$ cat config.mk
export PLATFORM = ihp-sg13g2
export DESIGN_NAME = pwm_multi_timer_flat
export DESIGN_NICKNAME = d
export VERILOG_FILES = /design/src/rtl/pwm_multi_timer_pkg.sv /design/src/rtl/pwm_multi_timer_if.sv /design/src/rtl/pwm_compare_channel.sv /design/src/rtl/pwm_multi_timer.sv /design/src/flat_wrapper.sv
export SDC_FILE = /design/constraint.sdc
export NUM_CORES = 1
export LEC_CHECK = 0
export BUFFER_PORTS_ARGS = -buffer_cell sg13g2_buf_2
export CORE_MARGIN = 24
export CORE_UTILIZATION = 52
export DETAILED_ROUTE_END_ITERATION = 6
export GPL_ROUTABILITY_DRIVEN = 1
export PLACE_DENSITY = 0.78
export SETUP_SLACK_MARGIN = 0.3
export SYNTH_ARGS = -nofsm -noshare
export SYNTH_HDL_FRONTEND = slang
export SYNTH_SLANG_ARGS = --single-unit
$ cat constraint.sdc
create_clock -name clk -period 2.01 [get_ports clk]
set_clock_uncertainty 0.1 [all_clocks]
set_input_delay 0.402 -clock clk [delete_from_list [all_inputs] [get_ports clk]]
set_output_delay 0.402 -clock clk [all_outputs]
set_load 0.01 [all_outputs]
$ cat src/rtl/pwm_multi_timer_pkg.sv
// Shared types and constants for the multi-channel PWM timer.
package pwm_multi_timer_pkg;

  typedef enum logic {
    IDLE = 1'b0,
    RUN  = 1'b1
  } state_t;

  localparam logic MODE_PERIODIC = 1'b0;
  localparam logic MODE_ONESHOT  = 1'b1;

endpackage

$ cat src/rtl/pwm_multi_timer_if.sv
// Control/status bundle between the register interface and the PWM timer.
interface pwm_multi_timer_if #(
  parameter int BITS       = 8,
  parameter int CHANNELS   = 2,
  parameter int PRESC_BITS = 4
);

  logic                     enable;
  logic                     mode;
  logic                     start;
  logic                     stop;
  logic                     update;
  logic [PRESC_BITS-1:0]    prescale;
  logic [BITS-1:0]          final_value;
  logic [CHANNELS*BITS-1:0] duty;
  logic [CHANNELS-1:0]      pwm_out;
  logic                     done;
  logic                     busy;
  logic [BITS-1:0]          count;

  modport master (
    output enable, mode, start, stop, update, prescale, final_value, duty,
    input  pwm_out, done, busy, count
  );

  modport slave (
    input  enable, mode, start, stop, update, prescale, final_value, duty,
    output pwm_out, done, busy, count
  );

endinterface

$ cat src/rtl/pwm_compare_channel.sv
// One PWM compare output: double-buffered duty register and registered comparator.
module pwm_compare_channel #(
  parameter int BITS = 8
) (
  input  logic            clk,
  input  logic            rst_n,
  input  logic            update,
  input  logic            load,
  input  logic            run_next,
  input  logic [BITS-1:0] duty_in,
  input  logic [BITS-1:0] count_next,
  output logic            pwm
);

  logic [BITS-1:0] duty_sh;
  logic [BITS-1:0] duty_act;
  logic [BITS-1:0] duty_act_next;

  assign duty_act_next = load ? duty_sh : duty_act;

  // Compare against next-cycle values so the output lines up with the count it describes.
  always_ff @(posedge clk or negedge rst_n) begin
    if (!rst_n) begin
      duty_sh  <= '0;
      duty_act <= '0;
      pwm      <= 1'b0;
    end else begin
      if (update) duty_sh <= duty_in;
      duty_act <= duty_act_next;
      pwm      <= run_next & (count_next < duty_act_next);
    end
  end

endmodule

$ cat src/rtl/pwm_multi_timer.sv
// Prescaled up-counter with run/idle control driving CHANNELS buffered PWM compare outputs.
module pwm_multi_timer
  import pwm_multi_timer_pkg::*;
#(
  parameter int BITS       = 8,
  parameter int CHANNELS   = 2,
  parameter int PRESC_BITS = 4
) (
  input logic               clk,
  input logic               rst_n,
  pwm_multi_timer_if.slave  bus
);

  state_t                state, state_nx;
  logic [PRESC_BITS-1:0] psc, psc_nx;
  logic [BITS-1:0]       count_r, count_nx;
  logic                  done_r, done_nx;
  logic                  mode_act;
  logic [BITS-1:0]       final_sh, final_act;
  logic [PRESC_BITS-1:0] presc_sh, presc_act;
  logic                  pending;
  logic                  start_go;
  logic                  tick;
  logic                  term;
  logic                  load;
  logic [CHANNELS-1:0]   pwm;

  assign start_go = bus.start & ~bus.stop;
  assign tick     = (state == RUN) & bus.enable & (psc == presc_act);
  assign term     = tick & (count_r == final_act);
  // Buffered values only reach the active set at a period boundary, so the counter never overruns final_act.
  assign load     = pending & ((state == IDLE) | start_go | term);

  always_comb begin
    state_nx = state;
    psc_nx   = psc;
    count_nx = count_r;
    done_nx  = 1'b0;
    if (bus.stop) begin
      state_nx = IDLE;
      psc_nx   = '0;
      count_nx = '0;
    end else if (bus.start) begin
      state_nx = RUN;
      psc_nx   = '0;
      count_nx = '0;
    end else if (tick) begin
      psc_nx = '0;
      if (term) begin
        count_nx = '0;
        done_nx  = 1'b1;
        if (mode_act == MODE_ONESHOT) state_nx = IDLE;
      end else begin
        count_nx = count_r + BITS'(1);
      end
    end else if ((state == RUN) && bus.enable) begin
      psc_nx = psc + PRESC_BITS'(1);
    end
  end

  always_ff @(posedge clk or negedge rst_n) begin
    if (!rst_n) begin
      state     <= IDLE;
      psc       <= '0;
      count_r   <= '0;
      done_r    <= 1'b0;
      mode_act  <= MODE_PERIODIC;
      final_sh  <= '0;
      final_act <= '0;
      presc_sh  <= '0;
      presc_act <= '0;
      pending   <= 1'b0;
    end else begin
      state   <= state_nx;
      psc     <= psc_nx;
      count_r <= count_nx;
      done_r  <= done_nx;
      if (start_go) mode_act <= bus.mode;
      if (load) begin
        final_act <= final_sh;
        presc_act <= presc_sh;
      end
      // A capture coinciding with a load keeps the new values pending for the next boundary.
      if (bus.update) begin
        final_sh <= bus.final_value;
        presc_sh <= bus.prescale;
        pending  <= 1'b1;
      end else if (load) begin
        pending <= 1'b0;
      end
    end
  end

  for (genvar i = 0; i < CHANNELS; i++) begin : g_ch
    pwm_compare_channel #(.BITS(BITS)) u_ch (
      .clk        (clk),
      .rst_n      (rst_n),
      .update     (bus.update),
      .load       (load),
      .run_next   (state_nx == RUN),
      .duty_in    (bus.duty[i*BITS +: BITS]),
      .count_next (count_nx),
      .pwm        (pwm[i])
    );
  end

  assign bus.pwm_out = pwm;
  assign bus.done    = done_r;
  assign bus.busy    = (state == RUN);
  assign bus.count   = count_r;

endmodule

$ cat src/flat_wrapper.sv
// flat-port wrapper written by rule: the top's interface ports become plain ports
module pwm_multi_timer_flat import pwm_multi_timer_pkg::*;
#(
  parameter int BITS       = 8,
  parameter int CHANNELS   = 2,
  parameter int PRESC_BITS = 4
)
  (clk, rst_n, bus_enable, bus_mode, bus_start, bus_stop, bus_update, bus_prescale, bus_final_value, bus_duty, bus_pwm_out, bus_done, bus_busy, bus_count);
  pwm_multi_timer_if #(.BITS(BITS), .CHANNELS(CHANNELS), .PRESC_BITS(PRESC_BITS)) bus_i ();
  input logic clk;
  input logic rst_n;
  input wire logic [$bits(bus_i.enable)-1:0] bus_enable;
  input wire logic [$bits(bus_i.mode)-1:0] bus_mode;
  input wire logic [$bits(bus_i.start)-1:0] bus_start;
  input wire logic [$bits(bus_i.stop)-1:0] bus_stop;
  input wire logic [$bits(bus_i.update)-1:0] bus_update;
  input wire logic [$bits(bus_i.prescale)-1:0] bus_prescale;
  input wire logic [$bits(bus_i.final_value)-1:0] bus_final_value;
  input wire logic [$bits(bus_i.duty)-1:0] bus_duty;
  output wire logic [$bits(bus_i.pwm_out)-1:0] bus_pwm_out;
  output wire logic [$bits(bus_i.done)-1:0] bus_done;
  output wire logic [$bits(bus_i.busy)-1:0] bus_busy;
  output wire logic [$bits(bus_i.count)-1:0] bus_count;
  assign bus_i.enable = bus_enable;
  assign bus_i.mode = bus_mode;
  assign bus_i.start = bus_start;
  assign bus_i.stop = bus_stop;
  assign bus_i.update = bus_update;
  assign bus_i.prescale = bus_prescale;
  assign bus_i.final_value = bus_final_value;
  assign bus_i.duty = bus_duty;
  assign bus_pwm_out = bus_i.pwm_out;
  assign bus_done = bus_i.done;
  assign bus_busy = bus_i.busy;
  assign bus_count = bus_i.count;
  pwm_multi_timer #(.BITS(BITS), .CHANNELS(CHANNELS), .PRESC_BITS(PRESC_BITS)) u_core (.clk(clk), .rst_n(rst_n), .bus(bus_i));
endmodule
==> out/qor.yml, run 1 <==
pwr:
  power.density_mw_per_mm2: 437
  ir_drop_mv: 8.37
  total_leakage_power_nw: 313
  power.total_mw: 3.71
cells_and_area:
  final_cells: 521
  final_core_utilization_pct: 67.4
  count_of_inserted_antenna_diode_cells: 0
  fin_nets: 552
  synthToLayoutAreaGrowth_pct: 23.1
  fraction_of_final_layout_cells_with_drive_strength_greater_than_1_pct: 18.6
floorplanning:
  die_height_um: 163
  floorplan.rows: 29
  die_w_um: 163
  boundaryPins: 47
  core_area_mm2: 0.0126
  floorplan.initialDensity_pct: 54.7
  die-area_mm2: 0.0266
  taps: 0
yosys:
  ys_seq_area_share_pct: 52.7
  syn_nets: 400
  cell_area_synth_mm2: 0.00688
  synth.ff_latch_count: 74
  synth_cell_types: 30
  synthesis.area_per_instance_um2: 18.9
  syn-instance-count: 365
  postSynth.topFlopCell: "sg13g2_dfrbpq_1"
  yosys_warnings: 1
drt:
  initialDrtViolationCount: 203
  wl_per_cell_um: 26.5
  drt.antenna.violating_nets: 0
  via_per_inst: 6.26
  drtPass1Iterations: 4
  detail_route.drc_violations: 0
  detail_route.wirelength_um: 13800
  routed-via-count: 3261
sta:
  worst_slew_margin_rel_pct: 88.9
  grt_setup_unrepaired: "yes"
  final_max_slew_viols: 0
  setup-violations-final: 2
  fin_crit_sh_pct: 108
  clock.fmax_mhz: 462
  finalWorstSetupSlack_ns: -0.154
  number_of_max_fanout_violations_in_the_final_report: 1
  period_minus_slack_ns: 2.16
  worst-slew-pin-transition_ns: 0.278
  hold_violations: 0
critical_path:
  crit_start: "u_core.final_act[7]$_DFFE_PN0P_"
  worst_path_largest_cell_delay_ns: 0.21
  crit-reg2reg-launch: "u_core.final_act[7]$_DFFE_PN0P_"
  arrival_ns: 2.28
  worst-endpoint-required_ns: 2.13
  nature_of_the_critical_path_startpoint: "flop"
  criticalPathCategory: "flop to flop"
  critical_path.cell_chain: "xnor2_1 -> nand4_1 -> buf_2 -> or4_1 -> buf_4 -> a221oi_1 -> or3_1 -> nand2b_1 -> o21ai_1 -> o21ai_1 -> nor3_1 -> o21ai_1 -> and2_1"
  critPathMaxFanout: 4
  path_common_cell: "sg13g2_o21ai_1"
  worst_path_max_delay_cell: "sg13g2_or4_1"
  worstSetupEndpointType: "flop"
  worstPathBufferInverterCount: 2
  worst_path_dominant_cell_family: "simple AND/OR/NAND/NOR gates"
clock_network:
  htree_levels: 4
  clkSlewWorstSetupHoldPaths_ns: 0.03
  clk_path_buf_depth: 2
  root_buffer: "sg13g2_buf_4"
  clock_latency_on_the_worst_skew_pair_ns: 0.34
  clock_sinks: 74
  postCtsHoldBufs: 0
  cts-buffers-inserted: 17
  cts_tree: "built"
run:
  drv_cap: 0
placement:
  place_congestion: 0.520
  placed_cells_incl_taps: 489
  port-buffer-count: 46
  detailedPlacementHpwl_um: 10800
global_routing:
  grt_start_max_net_pins: 17
  total_track_usage_pct: 7.31
  grt_first_pass_wirelength_um: 21700
  first_global_vias: 3338
  grt_antenna_before_repair: 0
  globalRouteOverflowTotal: 0
outcome:
  result_of_the_run: "complete, but fails checks"
  failed_checks: "max-fanout violations, negative setup slack"
hold_path:
  worst_hold_path_type: "input port to flop"
  timing.hold.worst.start: "bus_duty[13]"
==> placed cells by master (no fill, tap or decap), types with 6 or more instances in the layout <==
cell type	instances
sg13g2_buf_1	90
sg13g2_dfrbpq_1	70
sg13g2_buf_2	54
sg13g2_mux2_1	48
sg13g2_inv_1	25
sg13g2_and2_1	23
sg13g2_o21ai_1	21
sg13g2_nand2_1	18
sg13g2_nand3_1	18
sg13g2_buf_8	18
sg13g2_xnor2_1	15
sg13g2_a221oi_1	14
sg13g2_a21oi_1	12
sg13g2_nand2b_1	10
sg13g2_nor2_1	9
sg13g2_buf_4	9
sg13g2_nor4_1	8
sg13g2_and3_1	6
==> path summary, 6_finish.rpt <==
path | slack (ns) | depth (start not counted) | end
setup / recovery | -0.15 | 13 | u_core.g_ch[1].u_ch.pwm$_DFF_PN0_
hold / removal | 0.14 | 3 | u_core.g_ch[1].u_ch.duty_sh[5]$_DFFE_PN0P_
setup reg to reg | -0.15 | 13 | u_core.g_ch[1].u_ch.pwm$_DFF_PN0_
hold reg to reg | 0.22 | 1 | u_core.presc_act[3]$_DFFE_PN0P_
max in group asynchronous | 1.08 | 3 | u_core.final_act[6]$_DFFE_PN0P_
min in group asynchronous | 0.21 | 1 | u_core.psc[0]$_DFFE_PN0P_
==> worst reg2reg max path, delay by kind of cell (launching register included) <==
kind	cells	stage delay (ns)
and+or+nand+nor	6	0.86
AOI/OAI and AO/OA	4	0.52
buffers and inverters	2	0.23
DFF	1	0.19
xor gates and xnor gates	1	0.16
==> Yosys cell counts (all sizes together) (4+ instances only) <==
master,count,share of area [%]
and4,4,0.84
or3,5,0.92
nand4,5,0.79
dfrbpq,74,53
buf,21,2.9
a221oi,14,3.0
and2,24,3.2
nand3,18,2.4
a21oi,14,1.9
nor3,4,0.53
o21ai,21,2.8
mux2,48,13
nor2b,5,0.66
nor2,11,1.2
a22oi,5,0.79
nand3b,4,0.74
xnor2,15,3.2
nor4,10,1.6
nand2b,10,1.3
inv,19,1.5
nand2,21,2.3
and3,6,1.1
==> layer usage <==
layer	global-route usage [%]	up-vias	wire [um]
Metal5	0	-	19
Metal4	0.223	2	677
Metal3	11.9	115	6130
Metal2	17.8	1477	6950
Metal1	-	1667	-
==> power by group <==
part           internal, mW  total [mW]  switching (mW)
clock network         0.608        1.00           0.396
logic                 0.241       0.463           0.223
registers              2.18        2.24          0.0576
total                  3.03        3.71           0.676
==> flip-flops by register name (all words and copies together) (netlist names) <==
| signal | flops |
|---|---|
| u_core.presc_act | 4 |
| u_core.presc_sh | 4 |
| u_core.bus.done | 1 |
| u_core.g_ch.u_ch.duty_act | 16 |
| u_core.final_act | 8 |
| u_core.g_ch.u_ch.pwm | 2 |
| u_core.final_sh | 8 |
| u_core.bus.busy | 1 |
| u_core.mode_act | 1 |
| u_core.psc | 4 |
| u_core.bus.count | 8 |
| u_core.g_ch.u_ch.duty_sh | 16 |
| u_core.pending | 1 |
==> per-stage QoR <==
step	setup TNS, ns	area [um2]	worst slack [ns]	hold WS [ns]
CTS	-0.133	8400	-0.107	0.121
global placement	-0.186	7890	-0.140	0.207
detailed placement	-0.268	7890	-0.178	0.208
floorplan	0	6890	0.0588	0.188
finish	-0.210	8480	-0.154	0.140
global route	-0.430	8480	-0.251	0.112
==> cells by family (layout without fill, tap and decap cells) <==
| logic type | after synthesis | count (layout) | synth area share (%) |
|---|---|---|---|
| AO/OA/AOI/OAI | 57 | 57 | 8.99 |
| multiplexers | 48 | 48 | 12.7 |
| buffers and inverters | 40 | 196 | 4.40 |
| XOR/XNOR | 15 | 15 | 3.16 |
| AND/OR/NAND/NOR | 131 | 131 | 18.1 |
| flip-flops | 74 | 74 | 52.7 |
==> layout make-up <==
cell class,count,area (um2)
multi-input combinational,251,3010
clock buffer,17,392
timing repair buffer,154,1310
fill,602,4100
inverter,19,103
sequential,74,3630
clock inverter,6,32.7
==> repair_timing <==
item,4_1_cts,5_1_grt
resized for setup,7,14
pin swaps,12,6
endpoints found under the setup margin,15,22
setup buffers,6,3
Power figures use the tool's default switching activity.
==> run 2: changes to the inputs <==
CORE_MARGIN = 22   (was 24)
PLACE_DENSITY = default   (was 0.78)
PLACE_DENSITY_LB_ADDON = 0.25   (was default)
==> out/qor.yml, run 2 (same netlist as run 1, synthesis figures left out) <==
clock_network:
  clock_latency_on_the_worst_skew_pair_ns: 0.33  # was 0.34 ns
  clock_sinks: 74  # unchanged
  root_buffer: "sg13g2_buf_4"  # unchanged
  clkSlewWorstSetupHoldPaths_ns: 0.03  # about the same
  cts_tree: "built"  # unchanged
  postCtsHoldBufs: 0  # unchanged
  clk_path_buf_depth: 2  # unchanged
  htree_levels: 4  # unchanged
  cts-buffers-inserted: 17  # unchanged
cells_and_area:
  final_cell_mix: "sg13g2_buf_1, sg13g2_dfrbpq_1, sg13g2_buf_2"  # unchanged
  number_of_inserted_filler_cells_in_the_final_layout: 651  # was 602
  fin_nets: 550  # was 552
  fraction_of_final_layout_cells_with_drive_strength_greater_than_1_pct: 19.9  # was 18.6%
  ff_latch_area_mm2: 0.00364  # was 0.00363 mm2
  count_of_inserted_antenna_diode_cells: 0  # unchanged
  final_core_utilization_pct: 65.4  # was 67.4%
  multiInputGateArea_mm2: 0.00299  # was 0.00301 mm2
  reg.largest.list: "u_core.g_ch.u_ch.duty_act (16), u_core.g_ch.u_ch.duty_sh (16)"  # unchanged
  synthToLayoutAreaGrowth_pct: 23.6  # was 23.1%
  final_common_cell: "sg13g2_buf_1"  # unchanged
run:
  drv_cap: 0  # unchanged
critical_path:
  reg2reg_depth: 13  # unchanged
  worst-endpoint-required_ns: 2.12  # was 2.13 ns
  critical_path.cell_chain: "xnor2_1 -> nand4_1 -> buf_2 -> or4_1 -> buf_4 -> a221oi_1 -> or3_1 -> a221oi_1 -> o21ai_1 -> o21ai_1 -> nor3_1 -> o21ai_1 -> and2_1"  # was xnor2_1 -> nand4_1 -> buf_2 -> or4_1 -> buf_4 -> a221oi_1 -> or3_1 -> nand2b_1 -> o21ai_1 -> o21ai_1 -> nor3_1 -> o21ai_1 -> and2_1
  critPathMaxFanout: 4  # unchanged
  worstSetupEndpointType: "flop"  # unchanged
  critical_path.reg2reg.endpoint: "u_core.g_ch[1].u_ch.pwm$_DFF_PN0_"  # unchanged
  worst_path_largest_cell_delay_ns: 0.26  # was 0.21 ns
  crit-reg2reg-launch: "u_core.bus.count[1]$_DFF_PN0_"  # was u_core.final_act[7]$_DFFE_PN0P_
  regToRegSetupSlack_ns: -0.08  # was -0.15 ns
  criticalPathCategory: "flop to flop"  # unchanged
  nature_of_the_critical_path_startpoint: "flop"  # unchanged
  path_common_cell: "sg13g2_o21ai_1"  # unchanged
  arrival_ns: 2.21  # was 2.28 ns
  worst_path_max_delay_cell: "sg13g2_or4_1"  # unchanged
hold_path:
  timing.hold.worst.start: "bus_duty[9]"  # was bus_duty[13]
  whs_endpoint: "u_core.g_ch[1].u_ch.duty_sh[1]$_DFFE_PN0P_"  # was u_core.g_ch[1].u_ch.duty_sh[5]$_DFFE_PN0P_
  min_delay_path_depth: 3  # unchanged
  worst_hold_path_type: "input port to flop"  # unchanged
placement:
  dpl_worst_slack_ns: -0.177  # was -0.178 ns
  place_congestion: 0.502  # was 0.520
  detailedPlacementHpwl_um: 10600  # was 10800 um
  port-buffer-count: 46  # unchanged
floorplanning:
  floorplan.initialDensity_pct: 52.9  # was 54.7%
  floorplan.rows: 30  # was 29
  die_w_um: 159  # was 163 um
  boundaryPins: 47  # unchanged
  taps: 0  # unchanged
  die_height_um: 159  # was 163 um
  core_area_mm2: 0.0130  # was 0.0126 mm2
  die-area_mm2: 0.0253  # was 0.0266 mm2
global_routing:
  grt_antenna_before_repair: 0  # unchanged
  grt_start_max_net_pins: 17  # unchanged
  first_global_vias: 3265  # was 3338
  globalRouteOverflowTotal: 0  # unchanged
  total_track_usage_pct: 7.24  # was 7.31%
  grt_first_pass_wirelength_um: 20900  # was 21700 um
drt:
  routed-via-count: 3192  # was 3261
  via_per_inst: 6.06  # was 6.26
  detail_route.drc_violations: 0  # unchanged
  detail_route.wirelength_um: 13300  # was 13800 um
  initialDrtViolationCount: 231  # was 203
  drt.antenna.violating_nets: 0  # unchanged
  wl_per_cell_um: 25.3  # was 26.5 um
  drtPass1Iterations: 4  # unchanged
sta:
  number_of_max_fanout_violations_in_the_final_report: 1  # unchanged
  setup-tns-final_ns: -0.0837  # was -0.210 ns
  finalWorstSetupSlack_ns: -0.0837  # was -0.154 ns
  worst_slew_margin_rel_pct: 88.7  # was 88.9%
  worst-slew-pin-transition_ns: 0.283  # was 0.278 ns
  period_minus_slack_ns: 2.09  # was 2.16 ns
  hold_violations: 0  # unchanged
  setup-violations-final: 1  # was 2
  final_max_slew_viols: 0  # unchanged
  fin_crit_sh_pct: 104  # was 108%
  grt_setup_unrepaired: "yes"  # unchanged
  clock.fmax_mhz: 478  # was 462 MHz
pwr:
  power.density_mw_per_mm2: 438  # was 437 mW/mm2
  ir_drop_mv: 6.46  # was 8.37 mV
  total_leakage_power_nw: 333  # was 313 nW
  power.total_mw: 3.73  # was 3.71 mW
outcome:
  result_of_the_run: "complete, but fails checks"  # unchanged
  failed_checks: "max-fanout violations, negative setup slack"  # unchanged
==> run 2: changes by cell type in the layout (fill, tap and decap cells not counted), moves of 2 or more <==
| cell | previous run | this run |
|---|---|---|
| sg13g2_dfrbpq_2 | 4 | 7 |
| sg13g2_dfrbpq_1 | 70 | 67 |
| sg13g2_buf_4 | 9 | 4 |
| sg13g2_buf_2 | 54 | 64 |
| sg13g2_nand2_2 | 3 | 5 |
| sg13g2_nand2_1 | 18 | 16 |
==> run 2: how the worst max path moves through the flow <==
stage | from | cells after the start | slack [ns] | end
2_1_floorplan | bus_enable | 14 | 0.06 | u_core.g_ch[1].u_ch.pwm$_DFF_PN0_
3_3_place_gp | bus_enable | 13 | -0.12 | u_core.g_ch[1].u_ch.pwm$_DFF_PN0_
3_5_place_dp | bus_enable | 13 | -0.18 | u_core.g_ch[1].u_ch.pwm$_DFF_PN0_
4_1_cts | u_core.final_act[1]$_DFFE_PN0P_ | 13 | -0.03 | u_core.g_ch[1].u_ch.pwm$_DFF_PN0_
5_1_grt | u_core.psc[3]$_DFFE_PN0P_ | 13 | -0.22 | u_core.g_ch[1].u_ch.pwm$_DFF_PN0_
6_report | u_core.bus.count[1]$_DFF_PN0_ | 13 | -0.08 | u_core.g_ch[1].u_ch.pwm$_DFF_PN0_
==> run 2: cell type report <==
| cell class | instances | share of cell area, % |
|---|---|---|
| Timing Repair Buffer | 152 | 15.2 |
| Inverter | 19 | 1.22 |
| Multi-Input combinational cell | 251 | 35.2 |
| Clock buffer | 25 | 5.29 |
| Sequential cell | 74 | 42.8 |
| Clock inverter | 6 | 0.384 |
==> run 2: metrics by stage <==
step,hold WS [ns],cell area (um2),instances
after floorplan,0.188,6890,365
after global placement,0.207,7870,488
after detailed placement,0.210,7870,488
after CTS,0.121,8390,523
after global routing,0.113,8510,527
final,0.139,8510,527
==> run 2: power by group <==
part           internal [mW]  switching [mW]
logic                  0.225           0.207
clock network          0.653           0.401
registers               2.18          0.0568
total                   3.06           0.664
==> run 2: routing by layer <==
metal	wire length [um]	vias to the layer above	global-route usage [%]	share of wire, %
Metal1	-	1678	-	-
Metal2	6720	1420	17.6	50
Metal3	6060	92	12.0	45
Metal4	514	2	0	3.9
Metal5	34	-	0	0.26
==> run 2: worst max-delay path, delay by kind of cell (launching register included) <==
family,cells,cell delay [ns]
XOR/XNOR,1,0.11
flip-flops,1,0.20
buffers and inverters,2,0.22
AO/OA/AOI/OAI,5,0.60
AND/OR/NAND/NOR,5,0.74
==> run 2: timing repair <==
| action | CTS | global route |
|---|---|---|
| gates resized for setup | 3 | 21 |
| setup endpoints to repair | 13 | 12 |
| pin swaps | 3 | 3 |
| setup buffers | 4 | 4 |
==> run 3: changes to the inputs <==
ABC_AREA = 0   (was default)
CORE_UTILIZATION = 46   (was 52)
PLACE_DENSITY = 0.69   (was default)
PLACE_DENSITY_LB_ADDON = default   (was 0.25)
==> out/qor.yml, run 3 (same netlist as run 1, synthesis figures left out) <==
outcome:
  result_of_the_run: "complete, but fails checks"  # unchanged
  failed_checks: "max-fanout violations, negative setup slack"  # unchanged
cells_and_area:
  multiInputGateArea_mm2: 0.00301  # was 0.00299 mm2
  final_core_utilization_pct: 59.0  # was 65.4%
  count_of_inserted_antenna_diode_cells: 0  # unchanged
  synthToLayoutAreaGrowth_pct: 26.4  # was 23.6%
  fraction_of_final_layout_cells_with_drive_strength_greater_than_1_pct: 19.6  # was 19.9%
  final_common_cell: "sg13g2_buf_1"  # unchanged
  ff_latch_area_mm2: 0.00365  # was 0.00364 mm2
  final_cell_mix: "sg13g2_buf_1, sg13g2_dfrbpq_1, sg13g2_buf_2"  # unchanged
  fin_area_mm2: 0.00870  # was 0.00851 mm2
  number_of_inserted_filler_cells_in_the_final_layout: 780  # was 651
  fin_nets: 568  # was 550
  reg.largest.list: "u_core.g_ch.u_ch.duty_act (16), u_core.g_ch.u_ch.duty_sh (16)"  # unchanged
  final_cells: 545  # was 527
drt:
  metal2Wirelength_um: 7380  # was 6720 um
  via_per_inst: 6.13  # was 6.06
  detail_route.drc_violations: 0  # unchanged
  drt.antenna.violating_nets: 0  # unchanged
  routed-via-count: 3340  # was 3192
  drtPass1Iterations: 4  # unchanged
  detail_route.wirelength_um: 14000  # was 13300 um
  metal4WireLength_um: 695  # was 514 um
  initialDrtViolationCount: 177  # was 231
  metal3_wirelength_um: 5870  # was 6060 um
  wl_per_cell_um: 25.7  # was 25.3 um
run:
  drv_cap: 0  # unchanged
hold_path:
  worst_hold_path_type: "input port to flop"  # unchanged
  min_delay_path_depth: 3  # unchanged
sta:
  hold_violations: 0  # unchanged
  fin_crit_sh_pct: 105  # was 104%
  clock.fmax_mhz: 476  # was 478 MHz
  grt_setup_unrepaired: "yes"  # unchanged
  worst_slew_margin_rel_pct: 89.8  # was 88.7%
  number_of_max_fanout_violations_in_the_final_report: 1  # unchanged
  final_max_slew_viols: 0  # unchanged
  period_minus_slack_ns: 2.10  # was 2.09 ns
  finalWorstSetupSlack_ns: -0.0930  # was -0.0837 ns
  setup-violations-final: 1  # unchanged
  setup-tns-final_ns: -0.0930  # was -0.0837 ns
  worst-slew-pin-transition_ns: 0.255  # was 0.283 ns
floorplanning:
  die-area_mm2: 0.0277  # was 0.0253 mm2
  floorplan.rows: 32  # was 30
  boundaryPins: 47  # unchanged
  die_height_um: 166  # was 159 um
  floorplan.initialDensity_pct: 46.7  # was 52.9%
  taps: 0  # unchanged
  core_area_mm2: 0.0147  # was 0.0130 mm2
  die_w_um: 166  # was 159 um
clock_network:
  cts-buffers-inserted: 17  # unchanged
  clkSlewWorstSetupHoldPaths_ns: 0.03  # about the same
  postCtsHoldBufs: 0  # unchanged
  clk_path_buf_depth: 2  # unchanged
  clock_latency_on_the_worst_skew_pair_ns: 0.33  # about the same
  cts_tree: "built"  # unchanged
  htree_levels: 4  # unchanged
  root_buffer: "sg13g2_buf_4"  # unchanged
  clock_sinks: 74  # unchanged
global_routing:
  grt_start_max_net_pins: 17  # unchanged
  globalRouteOverflowTotal: 0  # unchanged
  total_track_usage_pct: 6.92  # was 7.24%
  grt_first_pass_wirelength_um: 22000  # was 20900 um
  first_global_vias: 3403  # was 3265
  grt_antenna_before_repair: 0  # unchanged
placement:
  place_congestion: 0.490  # was 0.502
  port-buffer-count: 46  # unchanged
  placed_cells_incl_taps: 493  # was 488
  detailed_place.area_mm2: 0.00796  # was 0.00787 mm2
  detailedPlacementHpwl_um: 11100  # was 10600 um
critical_path:
  reg2reg_depth: 14  # was 13
  worst_path_largest_cell_delay_ns: 0.20  # was 0.26 ns
  criticalPathCategory: "flop to flop"  # unchanged
  critical_path.cell_chain: "xnor2_1 -> nand3_1 -> buf_4 -> buf_8 -> buf_1 -> nor4_1 -> a221oi_1 -> or3_1 -> a221oi_1 -> o21ai_1 -> o21ai_1 -> o21ai_1 -> o21ai_1 -> and2_1"  # was xnor2_1 -> nand4_1 -> buf_2 -> or4_1 -> buf_4 -> a221oi_1 -> or3_1 -> a221oi_1 -> o21ai_1 -> o21ai_1 -> nor3_1 -> o21ai_1 -> and2_1
  arrival_ns: 2.22  # was 2.21 ns
  critPathMaxFanout: 8  # was 4
  nature_of_the_critical_path_startpoint: "flop"  # unchanged
  worst-endpoint-required_ns: 2.12  # about the same
  worstSetupEndpointType: "flop"  # unchanged
  worst_path_max_delay_cell: "sg13g2_a221oi_1"  # was sg13g2_or4_1
  path_common_cell: "sg13g2_o21ai_1"  # unchanged
pwr:
  power.total_mw: 3.80  # was 3.73 mW
  power.density_mw_per_mm2: 436  # was 438 mW/mm2
  ir_drop_mv: 4.59  # was 6.46 mV
  total_leakage_power_nw: 431  # was 333 nW
==> run 3: cell count changes in the layout (fill, tap and decap cells not counted), moves of 3 or more <==
| cell | previous run | this run |
|---|---|---|
| sg13g2_buf_1 | 90 | 112 |
| sg13g2_buf_2 | 64 | 57 |
| sg13g2_dfrbpq_1 | 67 | 62 |
| sg13g2_dfrbpq_2 | 7 | 12 |
| sg13g2_buf_8 | 19 | 22 |
==> run 3: critical path: cells and delay by family (launching register included) <==
family	cells	cell delay [ns]
flops	1	0.19
simple gates	4	0.58
xor+xnor	1	0.10
buf+inv	3	0.27
compound gates	6	0.72
==> run 3: stage by stage <==
stage          hold WS, ns  worst slack [ns]
2_1_floorplan        0.188            0.0588
3_3_place_gp         0.207            -0.142
3_5_place_dp         0.207            -0.153
4_1_cts              0.118           -0.0413
5_1_grt              0.112            -0.195
6_report             0.136           -0.0930
==> run 3: power by group <==
group	switching [mW]	total, mW	internal (mW)
clock	0.404	1.06	0.653
sequential	0.0558	2.24	2.19
combinational	0.233	0.497	0.264
==> run 3: routing by layer <==
metal   GRT usage (%)  part of all wire, %
Metal5              0                 0.29
Metal2           17.5                   53
Metal4          0.195                  5.0
Metal3           10.7                   42
==> run 3: final cells by class <==
cell class	count	area share (%)
inverter	19	1.19
sequential	74	41.9
clock buffer	25	5.17
timing repair buffer	170	16.7
clock inverter	6	0.375
multi-input combinational	251	34.6
==> run 3: final timing paths <==
path | start | to | slack, ns
max reg2reg | u_core.psc[0]$_DFFE_PN0P_ | u_core.g_ch[1].u_ch.pwm$_DFF_PN0_ | -0.09
min | bus_duty[10] | u_core.g_ch[1].u_ch.duty_sh[2]$_DFFE_PN0P_ | 0.14
max | u_core.psc[0]$_DFFE_PN0P_ | u_core.g_ch[1].u_ch.pwm$_DFF_PN0_ | -0.09
min reg2reg | u_core.presc_sh[2]$_DFFE_PN0P_ | u_core.presc_act[2]$_DFFE_PN0P_ | 0.22
max in group asynchronous | rst_n | u_core.g_ch[0].u_ch.duty_sh[1]$_DFFE_PN0P_ | 1.06
min in group asynchronous | rst_n | u_core.g_ch[0].u_ch.duty_sh[4]$_DFFE_PN0P_ | 0.21
==> run 3: what timing repair did <==
item                                    CTS  global route
gates resized for setup                  14            14
endpoints found under the hold margin     0             0
endpoints found under the setup margin    8            10
setup buffers                             9            12
pin swaps                                19            24
